--- src/rtl/cpu_pkg.sv ---
// Shared definitions for the 8-bit CPU program-flow logic.
//   seq_state_t    : sequencer states (IDLE, RUN, ARMED, HALT)
//   PC_W_DEFAULT   : default program counter width
//   BR_TARGET_W    : width of the absolute branch target carried by the ALU
//   STATS_W        : width of the optional taken-branch counter
package cpu_pkg;

  typedef enum logic [1:0] {
    IDLE  = 2'd0,
    RUN   = 2'd1,
    ARMED = 2'd2,
    HALT  = 2'd3
  } seq_state_t;

  localparam int PC_W_DEFAULT = 10;
  localparam int BR_TARGET_W  = 9;
  localparam int STATS_W      = 16;

endpackage

--- src/rtl/branch_sequencer_if.sv ---
// Bus between instruction decode/ALU and the branch sequencer.
//   master : decode side; drives start/hold and per-instruction decode flags
//   slave  : sequencer; drives pc and status flags back
// With BRANCH_SEQ_STATS_EN defined, the bus also carries br_taken_cnt.
interface branch_sequencer_if #(
  parameter int PC_W = cpu_pkg::PC_W_DEFAULT
);
  import cpu_pkg::*;

  logic                   start;
  logic                   hold;
  logic                   cmp_valid;
  logic                   cmp_eq;
  logic                   br_valid;
  logic [BR_TARGET_W-1:0] br_target;
  logic                   halt_i;
  logic [PC_W-1:0]        pc;
  logic                   armed;
  logic                   jumped;
  logic                   running;
  logic                   done;
`ifdef BRANCH_SEQ_STATS_EN
  logic [STATS_W-1:0]     br_taken_cnt;

  modport master (
    output start, hold, cmp_valid, cmp_eq, br_valid, br_target, halt_i,
    input  pc, armed, jumped, running, done, br_taken_cnt
  );
  modport slave (
    input  start, hold, cmp_valid, cmp_eq, br_valid, br_target, halt_i,
    output pc, armed, jumped, running, done, br_taken_cnt
  );
`else
  modport master (
    output start, hold, cmp_valid, cmp_eq, br_valid, br_target, halt_i,
    input  pc, armed, jumped, running, done
  );
  modport slave (
    input  start, hold, cmp_valid, cmp_eq, br_valid, br_target, halt_i,
    output pc, armed, jumped, running, done
  );
`endif

endinterface

--- src/rtl/branch_sequencer_pc_reg.sv ---
// Program counter register: load has priority over increment; neither
// asserted means hold. Increment wraps modulo 2^PC_W.
//   clk, rst_n : clock, async active-low reset (loads RESET_VAL)
//   load       : take load_val
//   inc        : advance by one
//   pc         : current program counter
module pc_reg #(
  parameter int              PC_W      = 10,
  parameter logic [PC_W-1:0] RESET_VAL = '0
) (
  input  logic            clk,
  input  logic            rst_n,
  input  logic            load,
  input  logic            inc,
  input  logic [PC_W-1:0] load_val,
  output logic [PC_W-1:0] pc
);

  always_ff @(posedge clk or negedge rst_n) begin
    if (!rst_n) begin
      pc <= RESET_VAL;
    end else if (load) begin
      pc <= load_val;
    end else if (inc) begin
      pc <= pc + PC_W'(1);
    end
  end

endmodule

--- src/rtl/branch_sequencer.sv ---
// Program-flow sequencer: owns the PC and turns the ALU's compare/branch
// instruction pair into a PC redirect.
//   clk, rst_n : clock, async active-low reset
//   bus        : branch_sequencer_if.slave
//                inputs  start, hold, cmp_valid, cmp_eq, br_valid,
//                        br_target, halt_i (decoded from instruction at pc)
//                outputs pc, armed, jumped, running, done
// Optional feature macro BRANCH_SEQ_STATS_EN: adds bus.br_taken_cnt, a
// saturating count of taken redirects, cleared on start and on reset.
// All outputs come from registers or the state register only.
module branch_sequencer
  import cpu_pkg::*;
#(
  parameter int              PC_W       = PC_W_DEFAULT,
  parameter logic [PC_W-1:0] START_ADDR = '0
) (
  input  logic                clk,
  input  logic                rst_n,
  branch_sequencer_if.slave   bus
);

  seq_state_t      state;
  seq_state_t      state_nxt;
  logic            pc_load;
  logic            pc_inc;
  logic [PC_W-1:0] pc_load_val;
  logic            redirect;
  logic            restart;
  logic            jumped_q;
  logic            cmp_hit;

  assign cmp_hit = bus.cmp_valid && bus.cmp_eq;

  // Next-state and PC control. hold only gates the executing states;
  // IDLE/HALT react to start alone.
  always_comb begin
    state_nxt   = state;
    pc_load     = 1'b0;
    pc_inc      = 1'b0;
    pc_load_val = START_ADDR;
    redirect    = 1'b0;
    restart     = 1'b0;
    case (state)
      IDLE, HALT: begin
        if (bus.start) begin
          state_nxt = RUN;
          pc_load   = 1'b1;
          restart   = 1'b1;
        end
      end
      RUN: begin
        if (!bus.hold) begin
          if (bus.halt_i) begin
            state_nxt = HALT;
          end else begin
            pc_inc    = 1'b1;
            state_nxt = cmp_hit ? ARMED : RUN;
          end
        end
      end
      ARMED: begin
        if (!bus.hold) begin
          if (bus.halt_i) begin
            state_nxt = HALT;
          end else if (bus.br_valid) begin
            state_nxt   = RUN;
            pc_load     = 1'b1;
            pc_load_val = PC_W'(bus.br_target);
            redirect    = 1'b1;
          end else begin
            // A fresh equal compare re-arms; anything else drops the branch.
            pc_inc    = 1'b1;
            state_nxt = cmp_hit ? ARMED : RUN;
          end
        end
      end
      default: state_nxt = IDLE;
    endcase
  end

  always_ff @(posedge clk or negedge rst_n) begin
    if (!rst_n) begin
      state    <= IDLE;
      jumped_q <= 1'b0;
    end else begin
      state    <= state_nxt;
      // One-cycle pulse, independent of hold.
      jumped_q <= redirect;
    end
  end

  pc_reg #(
    .PC_W      (PC_W),
    .RESET_VAL (START_ADDR)
  ) u_pc_reg (
    .clk      (clk),
    .rst_n    (rst_n),
    .load     (pc_load),
    .inc      (pc_inc),
    .load_val (pc_load_val),
    .pc       (bus.pc)
  );

  assign bus.armed   = (state == ARMED);
  assign bus.jumped  = jumped_q;
  assign bus.running = (state == RUN) || (state == ARMED);
  assign bus.done    = (state == HALT);

`ifdef BRANCH_SEQ_STATS_EN
  logic [STATS_W-1:0] taken_cnt;

  always_ff @(posedge clk or negedge rst_n) begin
    if (!rst_n) begin
      taken_cnt <= '0;
    end else if (restart) begin
      taken_cnt <= '0;
    end else if (redirect && (taken_cnt != {STATS_W{1'b1}})) begin
      taken_cnt <= taken_cnt + STATS_W'(1);
    end
  end

  assign bus.br_taken_cnt = taken_cnt;
`endif

endmodule
--- src/flat_wrapper.sv ---
// flat-port wrapper written by rule: the top's interface ports become plain ports
module branch_sequencer_flat import cpu_pkg::*;
#(
  parameter int              PC_W       = PC_W_DEFAULT,
  parameter logic [PC_W-1:0] START_ADDR = '0
)
  (clk, rst_n, bus_start, bus_hold, bus_cmp_valid, bus_cmp_eq, bus_br_valid, bus_br_target, bus_halt_i, bus_pc, bus_armed, bus_jumped, bus_running, bus_done);
  branch_sequencer_if #(.PC_W(PC_W)) bus_i ();
  input  logic clk;
  input  logic rst_n;
  input wire logic [$bits(bus_i.start)-1:0] bus_start;
  input wire logic [$bits(bus_i.hold)-1:0] bus_hold;
  input wire logic [$bits(bus_i.cmp_valid)-1:0] bus_cmp_valid;
  input wire logic [$bits(bus_i.cmp_eq)-1:0] bus_cmp_eq;
  input wire logic [$bits(bus_i.br_valid)-1:0] bus_br_valid;
  input wire logic [$bits(bus_i.br_target)-1:0] bus_br_target;
  input wire logic [$bits(bus_i.halt_i)-1:0] bus_halt_i;
  output wire logic [$bits(bus_i.pc)-1:0] bus_pc;
  output wire logic [$bits(bus_i.armed)-1:0] bus_armed;
  output wire logic [$bits(bus_i.jumped)-1:0] bus_jumped;
  output wire logic [$bits(bus_i.running)-1:0] bus_running;
  output wire logic [$bits(bus_i.done)-1:0] bus_done;
  assign bus_i.start = bus_start;
  assign bus_i.hold = bus_hold;
  assign bus_i.cmp_valid = bus_cmp_valid;
  assign bus_i.cmp_eq = bus_cmp_eq;
  assign bus_i.br_valid = bus_br_valid;
  assign bus_i.br_target = bus_br_target;
  assign bus_i.halt_i = bus_halt_i;
  assign bus_pc = bus_i.pc;
  assign bus_armed = bus_i.armed;
  assign bus_jumped = bus_i.jumped;
  assign bus_running = bus_i.running;
  assign bus_done = bus_i.done;
  branch_sequencer #(.PC_W(PC_W), .START_ADDR(START_ADDR)) u_core (.clk(clk), .rst_n(rst_n), .bus(bus_i));
endmodule
--- config.mk ---
export PLATFORM = asap7
export DESIGN_NAME = branch_sequencer_flat
export DESIGN_NICKNAME = d
export VERILOG_FILES = /design/src/rtl/cpu_pkg.sv /design/src/rtl/branch_sequencer_if.sv /design/src/rtl/branch_sequencer_pc_reg.sv /design/src/rtl/branch_sequencer.sv /design/src/flat_wrapper.sv
export SDC_FILE = /design/constraint.sdc
export NUM_CORES = 1
export LEC_CHECK = 0
export BUFFER_PORTS_ARGS = -buffer_cell BUFx2_ASAP7_75t_R
export CAP_MARGIN = 20
export CORE_ASPECT_RATIO = 0.6
export CORE_MARGIN = 2
export CORE_UTILIZATION = 40
export CORNER = WC
export DETAILED_ROUTE_END_ITERATION = 10
export GPL_ROUTABILITY_DRIVEN = 0
export PLACE_DENSITY = 0.71
export SYNTH_ARGS = -nofsm -noshare
export SYNTH_HDL_FRONTEND = slang
export SYNTH_SLANG_ARGS = --single-unit
--- constraint.sdc ---
# times in ps, capacitances in fF
create_clock -name clk -period 890 [get_ports clk]
set_clock_uncertainty 5 [all_clocks]
set_input_delay 0 -clock clk [delete_from_list [all_inputs] [get_ports clk]]
set_output_delay 0 -clock clk [all_outputs]
set_load 5 [all_outputs]
==> results of run 1 <==
[final cells by class]
type,instances,area [um2]
Inverter,16,0.744
Tap cell,32,0.933
Clock buffer,4,0.292
Timing Repair Buffer,53,3.86
Fill cell,175,13.6
Multi-Input combinational cell,65,7.00
Sequential cell,13,4.93
Tie cell,13,0.569
[power groups by stage]
| stage | Sequential, W | Clock, W | Combinational [W] |
|---|---|---|---|
| after detailed placement | 0.0000163 | 0 | 0.0000208 |
| after floorplan | 0.0000151 | 0 | 0.0000172 |
| after CTS | 0.0000160 | 0.00000796 | 0.0000223 |
| final | 0.0000160 | 0.00000782 | 0.0000221 |
| after global routing | 0.0000162 | 0.00000858 | 0.0000233 |
| after global placement | 0.0000162 | 0 | 0.0000207 |
[cells by family after synthesis]
kind of cell	synth area share (%)
simple gates	19.5
flops	36.7
buf+inv	10.8
xor+xnor	2.39
compound gates	30.3
other cells	0.326
[stage by stage]
| stage | area (um2) | hold slack, ps | utilization (%) | setup slack, ps | power, W |
|---|---|---|---|---|---|
| after floorplan | 13.9 | -33.2 | - | 470 | 0.0000323 |
| after global placement | 16.4 | 9.80 | 51.4 | 337 | 0.0000369 |
| after detailed placement | 16.4 | 9.90 | 51.4 | 324 | 0.0000371 |
| after CTS | 18.3 | 0.0578 | 57.3 | 325 | 0.0000463 |
| after global routing | 18.3 | 2.04 | 57.3 | 294 | 0.0000482 |
| final | 18.3 | 0.488 | 57.3 | 324 | 0.0000460 |
[metal layers]
metal	wire length, um	share of wire (%)	global-route usage, %
M4	38	12	2.33
M3	135	43	7.48
M7	0	0	0
M5	23	7.3	1.52
M2	116	37	9.07
M6	0	0	0
[cell usage after synthesis, drive strengths merged (2+ instances only)]
| library cell | instances |
|---|---|
| OA211 | 4 |
| AND3 | 2 |
| NOR2 | 4 |
| AOI22 | 2 |
| OR2 | 4 |
| AOI21 | 4 |
| AO21 | 7 |
| AO22 | 2 |
| DFFASRHQN | 13 |
| OAI21 | 5 |
| BUF | 6 |
| INV | 16 |
| AND2 | 3 |
| NAND2 | 7 |
| OR3 | 6 |
| AO32 | 7 |
[tightest hold or removal path, cell delays in order]
cell and delay (ps):
BUFx2 19, BUFx2 22, BUFx2 22, BUFx2 53
[worst paths after layout]
check / startpoint / endpoint / slack (ps) / cells after the start
hold reg to reg: u_core.u_pc_reg.pc[2] / u_core.u_pc_reg.pc[2] / 94 / 1
setup reg to reg: u_core.state[1] / u_core.u_pc_reg.pc[8] / 324 / 6
setup / recovery: u_core.state[1] / u_core.u_pc_reg.pc[8] / 324 / 6
min in group clk: bus_start / u_core.state[1] / 4 / 4
hold / removal: rst_n / u_core.u_pc_reg.pc[2] / 0.5 / 4
max in group asynchronous: rst_n / u_core.u_pc_reg.pc[3] / 849 / 4
[timing repair]
action                                  CTS  global route
endpoints found under the setup margin    0             0
setup buffers                             0             0
hold buffers                             22             0
endpoints found under the hold margin    25             0
==> metrics.txt, run 1 <==
Leak 202 nW; Net Sw Power 0.0000202 W; Arr. time, crit path 599 ps; vias in the first global route 1132; Hold WC Path Type input port to async pin; ys async rst share 100%; aggregate global-route resource usage 4.17%; crit-path max cell delay 146 ps; dpl cells 170; sum of negative setup slack 0 ps; Syn-to-layout area delta 36.6%; flops & latches, synth 13; CTS buffer count 3; Slew headroom 48.3%; max cap viols 0; top post-synthesis cells by area DFFASRHQNx1 (37%), AO32x1 (6.1%), AO21x1 (4.6%); Avg WL per Cell 1.60 um; CP max FO 12; Overflow after GRT 0; CP endpoint kind flop; die width 11.5 um; pwr/cell area 2510 nW/um2; Clock Sinks 13; critical path's slowest cell DFFASRHQNx1; CTS tree done; Total Die Area 97.4 um2; unrepaired setup endpoints after global routing false; I/O pin count 31; core area 32.0 um2; # DRC 0; via count 1202; clock slew at reported path FFs 36 ps; Mapped Cells 101; internal power 0.0000256 W; WP data required 923 ps; H-tree depth 1; DRT Wirelength 313 um; cell family with most CP delay simple AND/OR/NAND/NOR gates; post-route insts no fill 196; # rows 16; synthesized area per cell 0.133 um2; most frequent cells in the layout BUFx2 (57), INVx1 (14), DFFASRHQNx1 (13), TIEHIx1 (13); Final nets 182; Worst IR Drop VDD 0.000768 V; I/O Buffers 30; Antenna Cells 0; library cells used by synthesis 32; Skew-Pair Late Insertion Delay 61 ps; Seq/Total Area, Yosys 36.7%; most common cell after layout, fill and taps aside BUFx2; drt pass-1 iters 3; switching share of power 43.8%; synth warn 1; Tcrit/Tclk final 63.6%; share of layout cells above drive strength 1 47.0%; Hold Vio Cnt, Final 0; Comb pwr share 48.1%; fin crit period 566 ps; Final ANT Viol Nets 0; prevailing post-synth register cell DFFASRHQNx1; Clock Power Share 17.0%; kind of critical path flop to flop; Buf+Inv Stages, Crit Path 2; Synth top area share 36.7%; Cell Area, Synth 13.4 um2; Slew @ Worst Pin 165 ps; CP startpoint kind flop; Initial Utilization 42.0%; Die H 8.49 um; number of flip-flops in the largest register 10; Max clock buf depth 2; DR vias/cell 6.13; DRT iter0 DRCs 33; largest net degree at the start of global routing 15; status complete, no violations; Fmax achieved 1.77 GHz; Post-DP HPWL 257 um; Setup violations, final 0; Resize count post-CTS 0; leading area contributor after synthesis DFFASRHQNx1; sequential cell fraction of total power 34.9%; cells along the critical path INVx3 > AND4x1 > AOI211x1 > BUFx2 > NAND2x1 > AO32x1; Pins Over Slew Limit 0; global-route wire length before repair 526 um; clock tree root driver cell BUFx2
(Power assumes the default switching activity.)
==> inputs of run 2 (changes only) <==
==> constraint.sdc (replaced) <==
# times in ps, capacitances in fF
create_clock -name clk -period 567 [get_ports clk]
set_clock_uncertainty 5 [all_clocks]
set_input_delay 0 -clock clk [delete_from_list [all_inputs] [get_ports clk]]
set_output_delay 0 -clock clk [all_outputs]
set_load 5 [all_outputs]
==> metrics.txt, run 2 (same netlist as run 1, synthesis figures left out) <==
Hold WC Path Type input port to async pin; CP endpoint kind flop; core area 32.0 um2 (unchanged); global-route wire length before repair 543 um (+3.2%); most common cell after layout, fill and taps aside BUFx2; Syn-to-layout area delta 37.2%; I/O Buffers 30 (unchanged); CP max FO 13 (+1); sum of negative setup slack 0 ps (unchanged); Die H 8.49 um (unchanged); postcts setup bufs 0 (unchanged); aggregate global-route resource usage 4.29% (+0.12 points); Skew-Pair Late Insertion Delay 62 ps (about the same); post-route insts no fill 197 (+0.51%); Register Area 4.93 um2 (unchanged); Post-DP HPWL 257 um (about the same); DR vias/cell 6.16 (+0.49%); number of flip-flops in the largest register 10 (unchanged); Worst IR Drop VDD 0.00125 V (+63%); vias in the first global route 1172 (+3.5%); Fmax achieved 2.06 GHz (+17%); Slew @ Worst Pin 188 ps (+22.2 ps); # rows 16 (unchanged); Slew headroom 41.4% (-7.0 points); share of layout cells above drive strength 1 47.3% (+0.32 points); clock tree root driver cell BUFx2; clock slew at reported path FFs 37 ps (about the same); Total Die Area 97.4 um2 (unchanged); fin crit period 485 ps (-81.0 ps); Final ANT Viol Nets 0 (unchanged); via count 1214 (+1.0%); largest net degree at the start of global routing 15 (unchanged); Worst R2R End u_core.u_pc_reg.pc[0]; WP data required 597 ps (-326 ps); pwr/cell area 3940 nW/um2 (+57%); R2R Setup Slk 82 ps (-242 ps); DRT M2 WL 124 um (+6.9%); status complete, no violations; die width 11.5 um (unchanged); Max clock buf depth 2 (unchanged); CTS tree done; Pins Over Slew Limit 0 (unchanged); CP startpoint kind flop; Arr. time, crit path 515 ps (-84 ps); # DRC 0 (unchanged); most frequent cells in the layout BUFx2 (58), INVx1 (14), DFFASRHQNx1 (13), TIEHIx1 (13); M3 wire len 147 um (+8.9%); fillers 185 (+5.7%); Tcrit/Tclk final 85.6% (+22 points); Antenna Cells 0 (unchanged); Hold Vio Cnt, Final 0 (unchanged); drt pass-1 iters 3 (unchanged); max cap viols 0 (unchanged); Leak 204 nW (+1.1%); H-tree depth 1 (unchanged); unrepaired setup endpoints after global routing false; R2R Path Start u_core.state[1]; DRT Wirelength 335 um (+7.0%); CTS buffer count 3 (unchanged); Final nets 183 (+0.55%); I/O pin count 31 (unchanged); Clock Sinks 13 (unchanged); multi-input combinational cell area 7.00 um2 (unchanged); reg2reg path depth 6 (unchanged); dpl cells 171 (+0.59%); M4 wire len 33 um (-13%); Avg WL per Cell 1.70 um (+6.5%); Max Used Layer M5; Setup violations, final 0 (unchanged); utilization after layout 57.6% (+0.23 points); DRT iter0 DRCs 29 (-12%); Overflow after GRT 0 (unchanged); kind of critical path flop to flop; Initial Utilization 42.0% (unchanged)
==> run 2: worst max-delay path by stage <==
stage,start,to,slack (ps),cells past startpoint
global route,u_core.state[1],u_core.u_pc_reg.pc[0],62,6
finish,u_core.state[1],u_core.u_pc_reg.pc[0],82,6
global placement,u_core.state[1],u_core.u_pc_reg.pc[0],100,6
detailed placement,u_core.state[1],u_core.u_pc_reg.pc[0],90,6
CTS,u_core.state[1],u_core.u_pc_reg.pc[0],84,6
floorplan,u_core.u_pc_reg.pc[1],u_core.u_pc_reg.pc[8],147,6
==> run 2: layer usage <==
| layer | global-route usage [%] | up-vias |
|---|---|---|
| M1 | - | 467 |
| M2 | 8.54 | 635 |
| M3 | 8.11 | 88 |
| M4 | 2.33 | 24 |
| M5 | 2.10 | 0 |
| M6 | 0 | 0 |
| M7 | 0 | - |
==> run 2: cell type report <==
type / count / share of cell area [%]
tap: 32 / 5.07
tie: 13 / 3.09
inverter: 16 / 4.04
clock buffer: 4 / 1.58
multi-input combinational: 65 / 38.0
sequential: 13 / 26.8
timing repair buffer: 54 / 21.4
==> run 2: through the flow <==
stage | setup slack, ps | total power (W) | hold WS [ps] | cell area [um2]
floorplan | 147 | 0.0000507 | -33.2 | 13.9
global placement | 99.5 | 0.0000578 | 11.1 | 16.5
detailed placement | 90.3 | 0.0000580 | 11.7 | 16.5
CTS | 84.2 | 0.0000729 | 1.23 | 18.4
global route | 62.3 | 0.0000755 | 2.54 | 18.4
finish | 81.7 | 0.0000725 | 0.350 | 18.4
==> run 2: critical path, cell delays in order (launching register included) <==
cell	delay, ps
DFFASRHQNx1	142
INVx3	34
AND4x1	36
AOI211x1	92
BUFx2	76
OA21x2	38
OA22x2	32
==> run 2: repair_timing <==
item                                   4_1_cts  5_1_grt
resized for setup                            0        0
endpoints found under the hold margin       24        0
hold buffers                                22        0
setup endpoints to repair                    0        0
==> run 2: power by group <==
part | switching [W] | internal, W
Combinational | 0.0000200 | 0.0000147
Clock | 0.00000694 | 0.00000556
Sequential | 0.00000522 | 0.0000199
Total | 0.0000321 | 0.0000402
==> inputs of run 3 (changes only) <==
--- a/config.mk
+++ b/config.mk
@@ -5,7 +5,7 @@
 export SDC_FILE = /design/constraint.sdc
 export NUM_CORES = 1
 export LEC_CHECK = 0
-export BUFFER_PORTS_ARGS = -buffer_cell BUFx2_ASAP7_75t_R
+export BUFFER_PORTS_ARGS = -buffer_cell BUFx4_ASAP7_75t_R
 export CAP_MARGIN = 20
 export CORE_ASPECT_RATIO = 0.6
 export CORE_MARGIN = 2
@@ -13,7 +13,7 @@
 export CORNER = WC
 export DETAILED_ROUTE_END_ITERATION = 10
 export GPL_ROUTABILITY_DRIVEN = 0
-export PLACE_DENSITY = 0.71
+export PLACE_DENSITY = 0.65
 export SYNTH_ARGS = -nofsm -noshare
 export SYNTH_HDL_FRONTEND = slang
 export SYNTH_SLANG_ARGS = --single-unit
==> metrics.txt, run 3 (same netlist as run 1, synthesis figures left out) <==
status complete, no violations; kind of critical path flop to flop; Setup violations, final 0 (unchanged); die width 11.5 um (unchanged); Pins Over Slew Limit 0 (unchanged); Tcrit/Tclk final 87.0% (+1.4 points); Final nets 180 (-1.6%); clock tree root driver cell BUFx2; cells along the critical path INVx3 > AND4x1 > AOI211x1 > BUFx2 > AO32x1 > AO21x1; CP endpoint kind flop; Hold WC Path Type input port to flop; DR vias/cell 6.20 (+0.63%); max cap viols 0 (unchanged); CTS tree done; Resize count post-CTS 0 (unchanged); crit-path max cell delay 142 ps (about the same); M4 wire len 34 um (+3.0%); Hold Vio Cnt, Final 0 (unchanged); Max Used Layer M5; Leak 234 nW (+15%); most common cell after layout, fill and taps aside BUFx4; CTS buffer count 3 (unchanged); Max clock buf depth 2 (unchanged); clock slew at reported path FFs 40 ps (+3 ps); critical path's slowest cell DFFASRHQNx1; M3 wire len 155 um (+5.4%); Hold WS 3.20 ps (+2.85 ps); most frequent cells in the layout BUFx4 (30), BUFx2 (25), INVx1 (14); fin crit period 493 ps (+8.18 ps); Initial Utilization 42.0% (unchanged); I/O pin count 31 (unchanged); Avg WL per Cell 1.76 um (+3.4%); cell family with most CP delay compound AO/OA/AOI/OAI gates; WP data required 599 ps (+3 ps); Worst IR Drop VDD 0.00127 V (+1.4%); H-tree depth 1 (unchanged); DRT Wirelength 341 um (+1.8%); pwr/cell area 3990 nW/um2 (+1.2%); sum of negative setup slack 0 ps (unchanged); unrepaired setup endpoints after global routing false; share of layout cells above drive strength 1 46.3% (-0.98 points); Total Die Area 97.4 um2 (unchanged); # DRC 0 (unchanged); DRT M2 WL 122 um (-1.6%); Slew headroom 31.9% (-9.4 points); Skew-Pair Late Insertion Delay 63 ps (about the same); fin worst setup slack 73.5 ps (-8.18 ps); vias in the first global route 1093 (-6.7%); number of flip-flops in the largest register 10 (unchanged); Die H 8.49 um (unchanged); CP startpoint kind flop; Clock Sinks 13 (unchanged); postcts setup bufs 0 (unchanged); # rows 16 (unchanged); via count 1203 (-0.91%); DRT iter0 DRCs 6 (-79%); fillers 162 (-12%); Syn-to-layout area delta 42.1%; pre-CTS setup slack 73.9 ps (-16.4 ps); Fmax achieved 2.03 GHz (-1.7%); Hold Buf Count CTS 19 (-14%); drt pass-1 iters 2 (-1); Slew @ Worst Pin 218 ps (+30.1 ps); Final ANT Viol Nets 0 (unchanged); Overflow after GRT 0 (unchanged); global-route wire length before repair 528 um (-2.8%); CP max FO 14 (+1); Antenna Cells 0 (unchanged); aggregate global-route resource usage 4.24% (-0.059 points); largest net degree at the start of global routing 15 (unchanged); core area 32.0 um2 (unchanged); Buf+Inv Stages, Crit Path 2 (unchanged); Post-DP HPWL 259 um (+0.51%); Arr. time, crit path 526 ps (+11 ps); I/O Buffers 30 (unchanged)
-- run 3: changes by cell type in the layout (fill, tap and decap cells not counted) --
cell / before / now
BUFx2: 58 / 25
BUFx4: 0 / 30
-- run 3: area by class of cell --
cell class	instances	area, um2	share of cell area (%)
Tie cell	13	0.569	2.98
Tap cell	32	0.933	4.90
Multi-Input combinational cell	65	7.00	36.7
Sequential cell	13	4.93	25.9
Inverter	16	0.744	3.90
Clock buffer	4	0.292	1.53
Timing Repair Buffer	51	4.59	24.1
-- run 3: power breakdown --
group	internal (W)	total [W]	leakage, nW	switching (W)
Clock	0.00000557	0.0000129	3.77	0.00000735
Sequential	0.0000199	0.0000252	26.6	0.00000528
Combinational	0.0000179	0.0000379	203	0.0000198
Total	0.0000434	0.0000761	234	0.0000325
-- run 3: per-layer routing --
layer / vias to the layer above / global-route usage (%)
M1: 461 / -
M2: 634 / 8.74
M3: 85 / 8.11
M4: 23 / 1.97
M5: 0 / 1.87
M6: 0 / 0
M7: - / 0
-- run 3: metrics by stage --
| stage | cells | total power (W) | utilization (%) | cell area, um2 |
|---|---|---|---|---|
| after floorplan | 113 | 0.0000507 | - | 13.9 |
| after global placement | 171 | 0.0000612 | 54.4 | 17.4 |
| after detailed placement | 171 | 0.0000614 | 54.4 | 17.4 |
| after CTS | 194 | 0.0000762 | 59.6 | 19.1 |
| after global routing | 194 | 0.0000787 | 59.6 | 19.1 |
| final | 194 | 0.0000761 | 59.6 | 19.1 |
-- run 3: worst paths after layout --
| check | cells past startpoint | start | to | slack, ps |
|---|---|---|---|---|
| worst max-delay path | 6 | u_core.state[1] | u_core.u_pc_reg.pc[4] | 74 |
| worst min-delay path | 3 | bus_br_target[0] | u_core.u_pc_reg.pc[0] | 3 |
| worst max register to register | 6 | u_core.state[1] | u_core.u_pc_reg.pc[4] | 74 |
| worst min register to register | 1 | u_core.u_pc_reg.pc[1] | u_core.u_pc_reg.pc[1] | 94 |
| max in group asynchronous | 4 | rst_n | u_core.state[1] | 515 |
| min in group asynchronous | 4 | rst_n | u_core.u_pc_reg.pc[5] | 11 |
-- run 3: worst reg2reg max path, stage delays in order (launching register included) --
cell and delay [ps]:
DFFASRHQNx1 142, INVx3 34, AND4x1 36, AOI211x1 105, BUFx2 77, AO32x1 41
AO21x1 29
